==> src/rtl/bcd_pkg.sv <==
// Shared BCD types, digit constants and the digit legality helper used by
// the N-digit up/down counter and its per-digit slice.
package bcd_pkg;

  typedef logic [3:0] bcd_digit_t;

  localparam bcd_digit_t BCD_MAX_DIGIT = 4'd9;
  localparam bcd_digit_t BCD_ZERO      = 4'd0;

  // A nibble is a legal BCD digit when it lies in 0..9.
  function automatic logic is_bcd_digit(input bcd_digit_t d);
    return (d <= BCD_MAX_DIGIT);
  endfunction

endpackage

==> src/rtl/bcd_digit.sv <==
// One decade of the BCD counter. Holds a single digit, applies clear, load
// and a single up/down step, and reports whether it sits at the limit for
// the current direction so the parent can ripple the step upward.
module bcd_digit
  import bcd_pkg::*;
(
  input  logic       clk,
  input  logic       rst,
  input  bcd_digit_t rst_val,
  input  logic       clear,
  input  logic       load,
  input  bcd_digit_t load_digit,
  input  logic       step,
  input  logic       up_dn,
  output bcd_digit_t digit,
  output logic       at_limit
);

  // At the limit means the next step in this direction wraps the digit.
  assign at_limit = up_dn ? (digit == BCD_MAX_DIGIT) : (digit == BCD_ZERO);

  // Digit register: clear beats load beats step; a wrapping step rolls 9->0 or 0->9.
  always_ff @(posedge clk or posedge rst) begin
    if (rst) begin
      digit <= rst_val;
    end else if (clear) begin
      digit <= rst_val;
    end else if (load) begin
      digit <= load_digit;
    end else if (step) begin
      if (up_dn) begin
        digit <= (digit == BCD_MAX_DIGIT) ? BCD_ZERO : digit + 4'd1;
      end else begin
        digit <= (digit == BCD_ZERO) ? BCD_MAX_DIGIT : digit - 4'd1;
      end
    end
  end

endmodule

==> src/rtl/bcd_updown_ctr.sv <==
// Parametrised N-digit BCD up/down counter with synchronous clear, checked
// parallel load and a combinational terminal-count output for cascading.
// Optional build macro BCD_CTR_SATURATE_EN: when defined, the counter holds
// at 99..9 going up and at 0 going down instead of wrapping.
module bcd_updown_ctr
  import bcd_pkg::*;
#(
  parameter int                        NUM_DIGITS = 2,
  parameter logic [4*NUM_DIGITS-1:0]   RST_VAL    = '0
) (
  input  logic                    clk,
  input  logic                    rst,
  input  logic                    clear,
  input  logic                    load,
  input  logic [4*NUM_DIGITS-1:0] load_val,
  input  logic                    count_en,
  input  logic                    up_dn,
  output logic [4*NUM_DIGITS-1:0] bcd,
  output logic                    tc,
  output logic                    load_err
);

  if ((NUM_DIGITS < 1) || (NUM_DIGITS > 8)) begin : g_bad_num_digits
    $error("bcd_updown_ctr: NUM_DIGITS must be in 1..8");
  end

  logic [NUM_DIGITS-1:0] digit_legal;
  logic [NUM_DIGITS-1:0] at_limit;
  logic [NUM_DIGITS-1:0] step_chain;
  logic                  load_ok;
  logic                  load_accept;
  logic                  all_at_limit;
  logic                  count_step;

  for (genvar g = 0; g < NUM_DIGITS; g++) begin : g_digit
    if (!is_bcd_digit(RST_VAL[4*g +: 4])) begin : g_bad_rst_val
      $error("bcd_updown_ctr: RST_VAL contains a non-BCD digit");
    end

    assign digit_legal[g] = is_bcd_digit(load_val[4*g +: 4]);

    // A digit steps only when every lower digit is about to wrap.
    if (g > 0) begin : g_ripple
      assign step_chain[g] = step_chain[g-1] & at_limit[g-1];
    end

    bcd_digit u_digit (
      .clk        (clk),
      .rst        (rst),
      .rst_val    (RST_VAL[4*g +: 4]),
      .clear      (clear),
      .load       (load_accept),
      .load_digit (load_val[4*g +: 4]),
      .step       (step_chain[g]),
      .up_dn      (up_dn),
      .digit      (bcd[4*g +: 4]),
      .at_limit   (at_limit[g])
    );
  end

  assign all_at_limit = &at_limit;
  assign tc           = count_en & all_at_limit;

`ifdef BCD_CTR_SATURATE_EN
  assign count_step = count_en & ~all_at_limit;
`else
  assign count_step = count_en;
`endif

  // A load request, accepted or rejected, suppresses counting in that cycle.
  assign step_chain[0] = count_step & ~clear & ~load;

  assign load_ok     = &digit_legal;
  assign load_accept = load & load_ok;

  // Rejected-load flag is a one-cycle pulse, cleared by reset and clear.
  always_ff @(posedge clk or posedge rst) begin
    if (rst) begin
      load_err <= 1'b0;
    end else if (clear) begin
      load_err <= 1'b0;
    end else begin
      load_err <= load & ~load_ok;
    end
  end

endmodule

==> config.mk <==
export PLATFORM = asap7
export DESIGN_NAME = bcd_updown_ctr
export DESIGN_NICKNAME = d
export VERILOG_FILES = /design/src/rtl/bcd_pkg.sv /design/src/rtl/bcd_digit.sv /design/src/rtl/bcd_updown_ctr.sv
export SDC_FILE = /design/constraint.sdc
export NUM_CORES = 1
export LEC_CHECK = 0
export ABC_AREA = 1
export BUFFER_PORTS_ARGS = -buffer_cell BUFx4_ASAP7_75t_R
export CORE_UTILIZATION = 45
export CORNER = BC
export CTS_BUF_LIST = BUFx4_ASAP7_75t_R BUFx8_ASAP7_75t_R
export CTS_CLUSTER_DIAMETER = 5
export DETAILED_ROUTE_END_ITERATION = 7
export PLACE_DENSITY = 0.77
export SYNTH_ARGS = -nofsm -noshare
export SYNTH_HDL_FRONTEND = slang
export SYNTH_SLANG_ARGS = --single-unit
export TNS_END_PERCENT = 30
==> constraint.sdc <==
# times in ps, capacitances in fF
create_clock -name clk -period 300 [get_ports clk]
set_clock_uncertainty 5 [all_clocks]
set_input_delay 15 -clock clk [delete_from_list [all_inputs] [get_ports clk]]
set_output_delay 15 -clock clk [all_outputs]
set_load 0.5 [all_outputs]
==> flow_metrics.py, run 1 <==
metrics = {
    "outcome": {
        "status": "completed",
    },
    "global_routing": {
        "grt_max_degree": 13,
        "grt.total_usage_pct": 5.95,
        "grt_first_pass_wirelength_um": 457,
        "grt_overflow_total": 0,
        "grt_pass1_vias": 1062,
    },
    "cells_and_area": {
        "final_util_pct": 61.5,
        "layout-drive-gt1-share_pct": 34.4,
        "fin_nets": 172,
        "layout_commonest_cell": "BUFx4",
        "multiInputGateArea_um2": 9.33,
        "mostFrequentLayoutCells": "27 x BUFx4, 20 x OAI21x1, 16 x NAND2x1, 14 x INVx1",
        "antenna_cells": 0,
        "fillers": 177,
        "ff_latch_area_um2": 3.41,
        "area_growth_pct": 29.7,
    },
    "power_and_ir_drop": {
        "ir_drop_mv": 4.75,
        "power_density_nw_per_um2": 9330,
        "power_mw": 0.172,
        "p_leak_nw": 9.89,
    },
    "worst_setup_path": {
        "cp-start-kind": "flip-flop",
        "path_max_fanout": 4,
        "critPathBufInv": 2,
        "crit_chain": "INVx2, NAND2x1, OAI21x1, AND2x2, AND4x1, BUFx4",
        "path_delay_family": "flip-flops",
        "cp.required_ps": 280,
        "cp-end-kind": "primary output",
        "slowest_delay_ps": 56,
        "critPathKind": "reg -> out",
        "crit_slowest_cell": "DFFASRHQNx1",
        "critPathArrivalTime_ps": 201,
    },
    "routing": {
        "vias_per_cell": 5.53,
        "drtIter0Drc": 6,
        "drc_errors": 0,
        "wl_per_cell_um": 1.35,
        "postRouteAntennaNets": 0,
        "drtPass1Iterations": 2,
        "vias": 1090,
        "wl_um": 266,
    },
    "floorplanning": {
        "die_h_um": 7.63,
        "dieArea_um2": 58.2,
        "core_area_um2": 30.0,
        "start_util_pct": 47.4,
        "ios": 24,
        "row_count": 20,
        "die_x_um": 7.63,
    },
    "min_path": {
        "min_path_type": "in -> async",
    },
    "logic_synthesis": {
        "synthCells": 121,
        "synthDistinctLibCells": 22,
        "synth_seq_cells": 9,
        "postSynthAreaPerCell_um2": 0.118,
        "synth_area_um2": 14.2,
        "seq_area_frac_synth_pct": 24.0,
        "synth_warnings": 1,
    },
    "sta": {
        "rsz0062_at_grt": "no",
        "slew_viol_final": 0,
        "finalCriticalPeriod_ps": 221,
        "slew_headroom_pct": 72.2,
        "period_share_pct": 73.6,
        "fmax_mhz": 4530,
        "setup_ws_ps": 79.1,
        "hold_violations": 0,
        "tightestPinTransition_ps": 89.1,
        "setup_viol": 0,
        "tns_ps": 0,
    },
    "clock_tree": {
        "clockBufferDepth": 2,
        "ctsRootBufferMaster": "BUFx4",
        "clock_latency_ps": 35,
        "htreeDepth": 1,
        "cts_tree": "built",
        "clkTransAtPathRegs_ps": 11,
        "cts_buffers": 3,
        "cts_sinks": 9,
    },
    "placement": {
        "globalplace.congestion": 0.468,
        "hpwlAfterDp_um": 235,
        "pre_cts_ws_ps": 118,
        "portBuffers": 23,
    },
    "flow_run": {
        "max_cap_violations": 0,
    },
}
==> flip-flops by register name (all words and copies together) (netlist names) <==
signal	flops
g_digit.u_digit.digit	8
load_err	1
==> cell type report <==
class	instances	share of cell area, %
Inverter	21	5.68
Tie cell	9	2.13
Sequential cell	9	18.5
Multi-Input combinational cell	86	50.5
Clock buffer	4	2.21
Tap cell	40	6.31
Timing Repair Buffer	28	14.7
==> kinds of logic (layout without fill, tap and decap cells) <==
| group | Yosys count | in the layout | share of synthesized area (%) |
|---|---|---|---|
| other | 1 | 9 | 0.307 |
| buffers and inverters | 25 | 53 | 10.2 |
| DFF | 9 | 9 | 24.0 |
| and+or+nand+nor | 46 | 46 | 32.4 |
| xor gates and xnor gates | 2 | 2 | 2.25 |
| AOI/OAI and AO/OA | 38 | 38 | 30.8 |
==> per-layer routing <==
metal | vias to the layer above | wire length (um) | track usage (%)
M7 | - | 0 | 0
M6 | 0 | 0 | 0
M5 | 0 | 17 | 2.53
M4 | 18 | 15 | 1.48
M3 | 49 | 134 | 12.1
M2 | 573 | 98 | 12.9
M1 | 450 | - | -
==> repair_timing <==
action,4_1_cts,5_1_grt
endpoints found under the hold margin,11,0
hold buffers,5,0
setup buffers,0,0
resized for setup,0,0
==> cells in the mapped netlist <==
library cell / instances / area (um2)
NOR2x1: 10 / 0.875
AND3x1: 1 / 0.0875
AOI21x1: 10 / 1.17
AO21x1: 3 / 0.262
AND4x1: 1 / 0.102
OA21x2: 3 / 0.306
INVx1: 14 / 0.612
AND2x2: 9 / 0.787
TIEHIx1: 1 / 0.0437
AOI211x1: 1 / 0.175
BUFx6f: 1 / 0.146
OR2x2: 1 / 0.0875
NOR3x1: 1 / 0.160
NAND2x1: 16 / 1.40
OAI22x1: 1 / 0.146
DFFASRHQNx1: 9 / 3.41
INVx2: 6 / 0.350
XOR2x2: 2 / 0.321
OAI21x1: 20 / 2.33
NAND3x1: 7 / 1.12
INVx4: 1 / 0.0875
BUFx3: 3 / 0.262
==> where the power goes <==
group	switching (mW)	internal (mW)	total [mW]
registers	0.00665	0.0347	0.0413
logic	0.0466	0.0366	0.0832
clock network	0.0163	0.0316	0.0479
==> stage by stage <==
step / instance area [um2] / hold WS [ps] / cells
after global routing: 18.5 / 5.03 / 197
after global placement: 17.7 / 24.6 / 188
after detailed placement: 17.7 / 24.7 / 188
after floorplan: 14.6 / 5.15 / 129
final: 18.5 / 2.32 / 197
after CTS: 18.5 / 3.66 / 197
==> final timing paths <==
| kind | startpoint | end | slack (ps) | cells past startpoint |
|---|---|---|---|---|
| hold reg to reg | g_digit[1].u_digit.digit[1] | g_digit[1].u_digit.digit[1] | 60 | 3 |
| hold / removal | rst | g_digit[0].u_digit.digit[1] | 2 | 3 |
| setup / recovery | g_digit[0].u_digit.digit[0] | tc | 79 | 6 |
| max in group asynchronous | rst | load_err | 276 | 3 |
| setup reg to reg | g_digit[1].u_digit.digit[2] | g_digit[1].u_digit.digit[3] | 123 | 7 |
| min in group clk | up_dn | g_digit[0].u_digit.digit[3] | 4 | 4 |
==> worst reg2reg max path: cells and delay by family (launching register included) <==
kind / cells / stage delay [ps]
compound gates: 4 / 51
buf+inv: 1 / 18
flops: 1 / 62
simple gates: 2 / 28
No activity file was read; power rests on OpenSTA's default activity.
==> run 2: changes to the inputs <==
==> constraint.sdc (replaced) <==
# times in ps, capacitances in fF
create_clock -name clk -period 210 [get_ports clk]
set_clock_uncertainty 5 [all_clocks]
set_input_delay 10.5 -clock clk [delete_from_list [all_inputs] [get_ports clk]]
set_output_delay 10.5 -clock clk [all_outputs]
set_load 0.5 [all_outputs]
==> flow_metrics.py, run 2 (synthesis results as in run 1) <==
metrics = {
    "clock_tree": {
        "cts_tree": "built",
        "clockBufferDepth": 2,
        "cts_buffers": 3,
        "ctsRootBufferMaster": "BUFx4",
        "htreeDepth": 1,
        "clock_latency_ps": 36,
        "cts_sinks": 9,
        "clkTransAtPathRegs_ps": 12,
    },
    "sta": {
        "whs_ps": 0.760,
        "rsz0062_at_grt": "no",
        "slew_headroom_pct": 82.0,
        "slew_viol_final": 0,
        "period_share_pct": 98.0,
        "fmax_mhz": 4860,
        "hold_violations": 0,
        "finalCriticalPeriod_ps": 206,
        "tns_ps": 0,
        "setup_viol": 0,
        "setup_ws_ps": 4.27,
        "tightestPinTransition_ps": 57.5,
    },
    "worst_setup_path": {
        "critPathBufInv": 2,
        "cp-start-kind": "flip-flop",
        "crit_slowest_cell": "DFFASRHQNx1",
        "path_max_fanout": 5,
        "path_delay_family": "flip-flops",
        "slowest_delay_ps": 56,
        "cp-end-kind": "primary output",
        "critPathArrivalTime_ps": 190,
        "crit_chain": "BUFx3, NAND2x1, OAI21x1, AND2x2, AND4x1, BUFx4",
        "cp.required_ps": 195,
        "critPathKind": "reg -> out",
    },
    "cells_and_area": {
        "fin_nets": 184,
        "mostFrequentLayoutCells": "26 x BUFx4, 20 x OAI21x1, 15 x NAND2x1, 14 x INVx1",
        "antenna_cells": 0,
        "layout-drive-gt1-share_pct": 39.6,
        "largest_reg_flops": 8,
        "instances_no_fill": 209,
        "layout_commonest_cell": "BUFx4",
        "final_util_pct": 64.9,
        "top_register": "g_digit.u_digit.digit",
        "top_regs": "g_digit.u_digit.digit x8, load_err x1",
        "area_growth_pct": 36.8,
    },
    "routing": {
        "wl_per_cell_um": 1.34,
        "wl_um": 280,
        "drc_errors": 0,
        "drtIter0Drc": 17,
        "vias_per_cell": 5.38,
        "drtPass1Iterations": 3,
        "postRouteAntennaNets": 0,
        "vias": 1125,
    },
    "floorplanning": {
        "ios": 24,
        "row_count": 20,
        "die_h_um": 7.63,
        "die_x_um": 7.63,
        "dieArea_um2": 58.2,
        "core_area_um2": 30.0,
        "start_util_pct": 47.4,
    },
    "placement": {
        "globalplace.congestion": 0.483,
        "pre_cts_ws_ps": 36.0,
        "portBuffers": 23,
        "hpwlAfterDp_um": 237,
        "dp_cells": 189,
    },
    "global_routing": {
        "grt_pass1_vias": 1147,
        "grt.total_usage_pct": 6.15,
        "grt_max_degree": 10,
        "grt_overflow_total": 0,
        "grt_first_pass_wirelength_um": 471,
    },
    "power_and_ir_drop": {
        "power_density_nw_per_um2": 12900,
        "ir_drop_mv": 6.00,
        "p_leak_nw": 11.0,
    },
    "outcome": {
        "status": "completed",
    },
    "min_path": {
        "min_path_type": "in -> reg",
    },
    "flow_run": {
        "max_cap_violations": 0,
    },
}
==> run 2: cell count changes in the layout (fill, tap and decap cells not counted), sizes merged <==
cell,before,now
BUF,32,43
INV,21,22
==> run 2: repair_timing <==
action	4_1_cts	5_1_grt
resized for setup	0	1
setup endpoints to repair	1	1
pin swaps	0	3
endpoints found under the hold margin	12	0
setup buffers	2	6
hold buffers	8	0
==> run 2: area by class of cell <==
cell class,instances,area (um2)
Inverter,21,1.05
Clock inverter,1,0.0583
Tie cell,9,0.394
Clock buffer,3,0.306
Timing Repair Buffer,40,3.72
Sequential cell,9,3.41
Tap cell,40,1.17
Fill cell,167,10.5
Multi-Input combinational cell,86,9.39
==> run 2: final timing paths <==
path,startpoint,end,slack [ps],depth (start not counted)
min in group asynchronous,rst,g_digit[0].u_digit.digit[2],10,4
hold / removal,load_val[6],g_digit[1].u_digit.digit[2],0.8,4
setup reg to reg,g_digit[0].u_digit.digit[2],g_digit[1].u_digit.digit[1],19,7
max in group asynchronous,rst,load_err,178,4
hold reg to reg,g_digit[0].u_digit.digit[0],g_digit[0].u_digit.digit[0],59,3
setup / recovery,g_digit[0].u_digit.digit[1],tc,4,6
==> run 2: routing by layer <==
metal | GRT usage (%) | part of all wire, % | wire (um)
M2 | 13.0 | 35 | 97
M5 | 2.81 | 4.6 | 13
M6 | 0 | 0 | 0
M4 | 0.989 | 6.8 | 19
M7 | 0 | 0 | 0
M3 | 13.1 | 54 | 150
==> run 2: power breakdown <==
| group | leakage, nW | switching [mW] | total [mW] | internal, mW |
|---|---|---|---|---|
| clock | 0.261 | 0.0259 | 0.0614 | 0.0355 |
| sequential | 0.939 | 0.00895 | 0.0584 | 0.0495 |
| combinational | 9.78 | 0.0702 | 0.132 | 0.0619 |
| total | 11.0 | 0.105 | 0.252 | 0.147 |
==> run 2: through the flow <==
stage,power [mW],cell area (um2)
after floorplan,0.151,14.6
after global routing,0.262,19.5
after detailed placement,0.178,17.8
final,0.252,19.5
after CTS,0.244,18.9
after global placement,0.176,17.8
==> run 2: worst reg2reg max path: cells and delay by family (launching register included) <==
kind	cells	stage delay (ps)
flip-flops	1	56
AND/OR/NAND/NOR	3	65
buffers and inverters	2	31
AO/OA/AOI/OAI	2	21
==> run 3: changes to the inputs <==
--- a/config.mk
+++ b/config.mk
@@ -12,7 +12,7 @@
 export CTS_BUF_LIST = BUFx4_ASAP7_75t_R BUFx8_ASAP7_75t_R
 export CTS_CLUSTER_DIAMETER = 5
 export DETAILED_ROUTE_END_ITERATION = 7
-export PLACE_DENSITY = 0.77
+export PLACE_DENSITY = 0.69
 export SYNTH_ARGS = -nofsm -noshare
 export SYNTH_HDL_FRONTEND = slang
 export SYNTH_SLANG_ARGS = --single-unit
==> flow_metrics.py, run 3 (synthesis results as in run 1) <==
metrics = {
    "cells_and_area": {
        "instances_no_fill": 213,
        "fin_nets": 188,
        "antenna_cells": 0,
        "fillers": 168,
        "top_regs": "g_digit.u_digit.digit x8, load_err x1",
        "layout-drive-gt1-share_pct": 40.5,
        "top_register": "g_digit.u_digit.digit",
        "mostFrequentLayoutCells": "27 x BUFx4, 20 x OAI21x1, 16 x NAND2x1, 14 x INVx1, 13 x BUFx3",
        "ff_latch_area_um2": 3.41,
        "layout_commonest_cell": "BUFx4",
        "largest_reg_flops": 8,
        "multiInputGateArea_um2": 9.33,
        "area_growth_pct": 39.2,
    },
    "global_routing": {
        "use_m4_pct": 2.26,
        "grt_pass1_vias": 1140,
        "grt.busiest_layer": "M2",
        "grt.total_usage_pct": 6.41,
        "grt_max_degree": 10,
        "use_m3_pct": 12.6,
        "grt_overflow_total": 0,
        "m2_usage_pct": 13.1,
        "grt_first_pass_wirelength_um": 469,
    },
    "routing": {
        "postRouteAntennaNets": 0,
        "drtPass1Iterations": 2,
        "wl_per_cell_um": 1.37,
        "vias": 1176,
        "vias_per_cell": 5.52,
        "wl_um": 291,
        "drtIter0Drc": 21,
        "drc_errors": 0,
    },
    "floorplanning": {
        "ios": 24,
        "core_area_um2": 30.0,
        "die_x_um": 7.63,
        "die_h_um": 7.63,
        "row_count": 20,
        "dieArea_um2": 58.2,
        "start_util_pct": 47.4,
    },
    "sta": {
        "setup_viol": 0,
        "fmax_mhz": 4840,
        "whs_ps": 1.31,
        "slew_viol_final": 0,
        "finalCriticalPeriod_ps": 207,
        "hold_violations": 0,
        "setup_ws_ps": 3.37,
        "tns_ps": 0,
        "period_share_pct": 98.4,
        "slew_headroom_pct": 79.6,
        "tightestPinTransition_ps": 65.2,
    },
    "power_and_ir_drop": {
        "power_density_nw_per_um2": 13200,
        "power_mw": 0.262,
        "p_leak_nw": 11.5,
        "ir_drop_mv": 5.10,
    },
    "min_path": {
        "hp-start": "load_val[7]",
        "min_path_type": "in -> reg",
    },
    "worst_setup_path": {
        "startpoint": "g_digit[0].u_digit.digit[1]",
        "r2r_start": "g_digit[0].u_digit.digit[1]",
        "endpoint": "tc",
        "cp-end-kind": "primary output",
        "critPathArrivalTime_ps": 191,
        "r2r_cells": 9,
        "cp.required_ps": 195,
        "timing.rr.end": "g_digit[0].u_digit.digit[3]",
        "r2r_slack_ps": 15,
        "cp-start-kind": "flip-flop",
        "critPathKind": "reg -> out",
        "path_max_fanout": 4,
    },
    "clock_tree": {
        "clock_latency_ps": 35,
        "clkTransAtPathRegs_ps": 11,
        "cts_sinks": 9,
        "clockBufferDepth": 2,
        "htreeDepth": 1,
        "cts_tree": "built",
        "cts_buffers": 3,
        "ctsRootBufferMaster": "BUFx4",
        "cts_resized": 0,
    },
    "placement": {
        "globalplace.congestion": 0.511,
        "pre_cts_ws_ps": 34.5,
        "dp_cells": 189,
        "portBuffers": 23,
        "hpwlAfterDp_um": 238,
    },
    "flow_run": {
        "max_cap_violations": 0,
    },
    "outcome": {
        "status": "completed",
    },
}
==> run 3: worst min-delay path by stage <==
| stage | cells past startpoint | slack, ps | to |
|---|---|---|---|
| 6_report | 4 | 1 | g_digit[1].u_digit.digit[3] |
| 2_1_floorplan | 1 | 0.6 | load_err |
| 3_3_place_gp | 2 | 21 | load_err |
| 3_5_place_dp | 2 | 20 | load_err |
| 5_1_grt | 4 | 1 | g_digit[1].u_digit.digit[3] |
| 4_1_cts | 4 | 1 | g_digit[1].u_digit.digit[1] |
==> run 3: per-layer routing <==
metal / wire, um / part of all wire, % / up-vias
M1: - / - / 482
M2: 107 / 37 / 614
M3: 142 / 49 / 63
M4: 23 / 7.9 / 17
M5: 18 / 6.2 / 0
M6: 0 / 0 / 0
M7: 0 / 0 / -
==> run 3: per-stage QoR <==
step,util [%],instance area (um2)
global route,66.0,19.8
global placement,59.2,17.8
CTS,63.7,19.1
floorplan,-,14.6
detailed placement,59.2,17.8
finish,66.0,19.8
==> run 3: layout make-up <==
type | instances | area share [%]
Clock buffer | 4 | 2.06
Inverter | 21 | 5.29
Multi-Input combinational cell | 86 | 47.1
Sequential cell | 9 | 17.2
Tap cell | 40 | 5.88
Tie cell | 9 | 1.99
Timing Repair Buffer | 44 | 20.5
==> run 3: critical path, cell delays in order, from the launching register on <==
cell	delay, ps
DFFASRHQNx1	53
BUFx3	19
NAND2x1	7
OAI21x1	16
AND2x2	21
AND4x1	21
BUFx4	18
==> run 3: repair_timing <==
action | CTS | global route
endpoints found under the setup margin | 1 | 1
hold endpoints to repair | 12 | 0
setup buffers | 4 | 8
hold buffers | 8 | 0
pin swaps | 0 | 3
==> run 3: power by group <==
part           internal [mW]  total [mW]  switching (mW)
clock network         0.0451      0.0690          0.0238
logic                 0.0640       0.136          0.0719
registers             0.0495      0.0569         0.00740
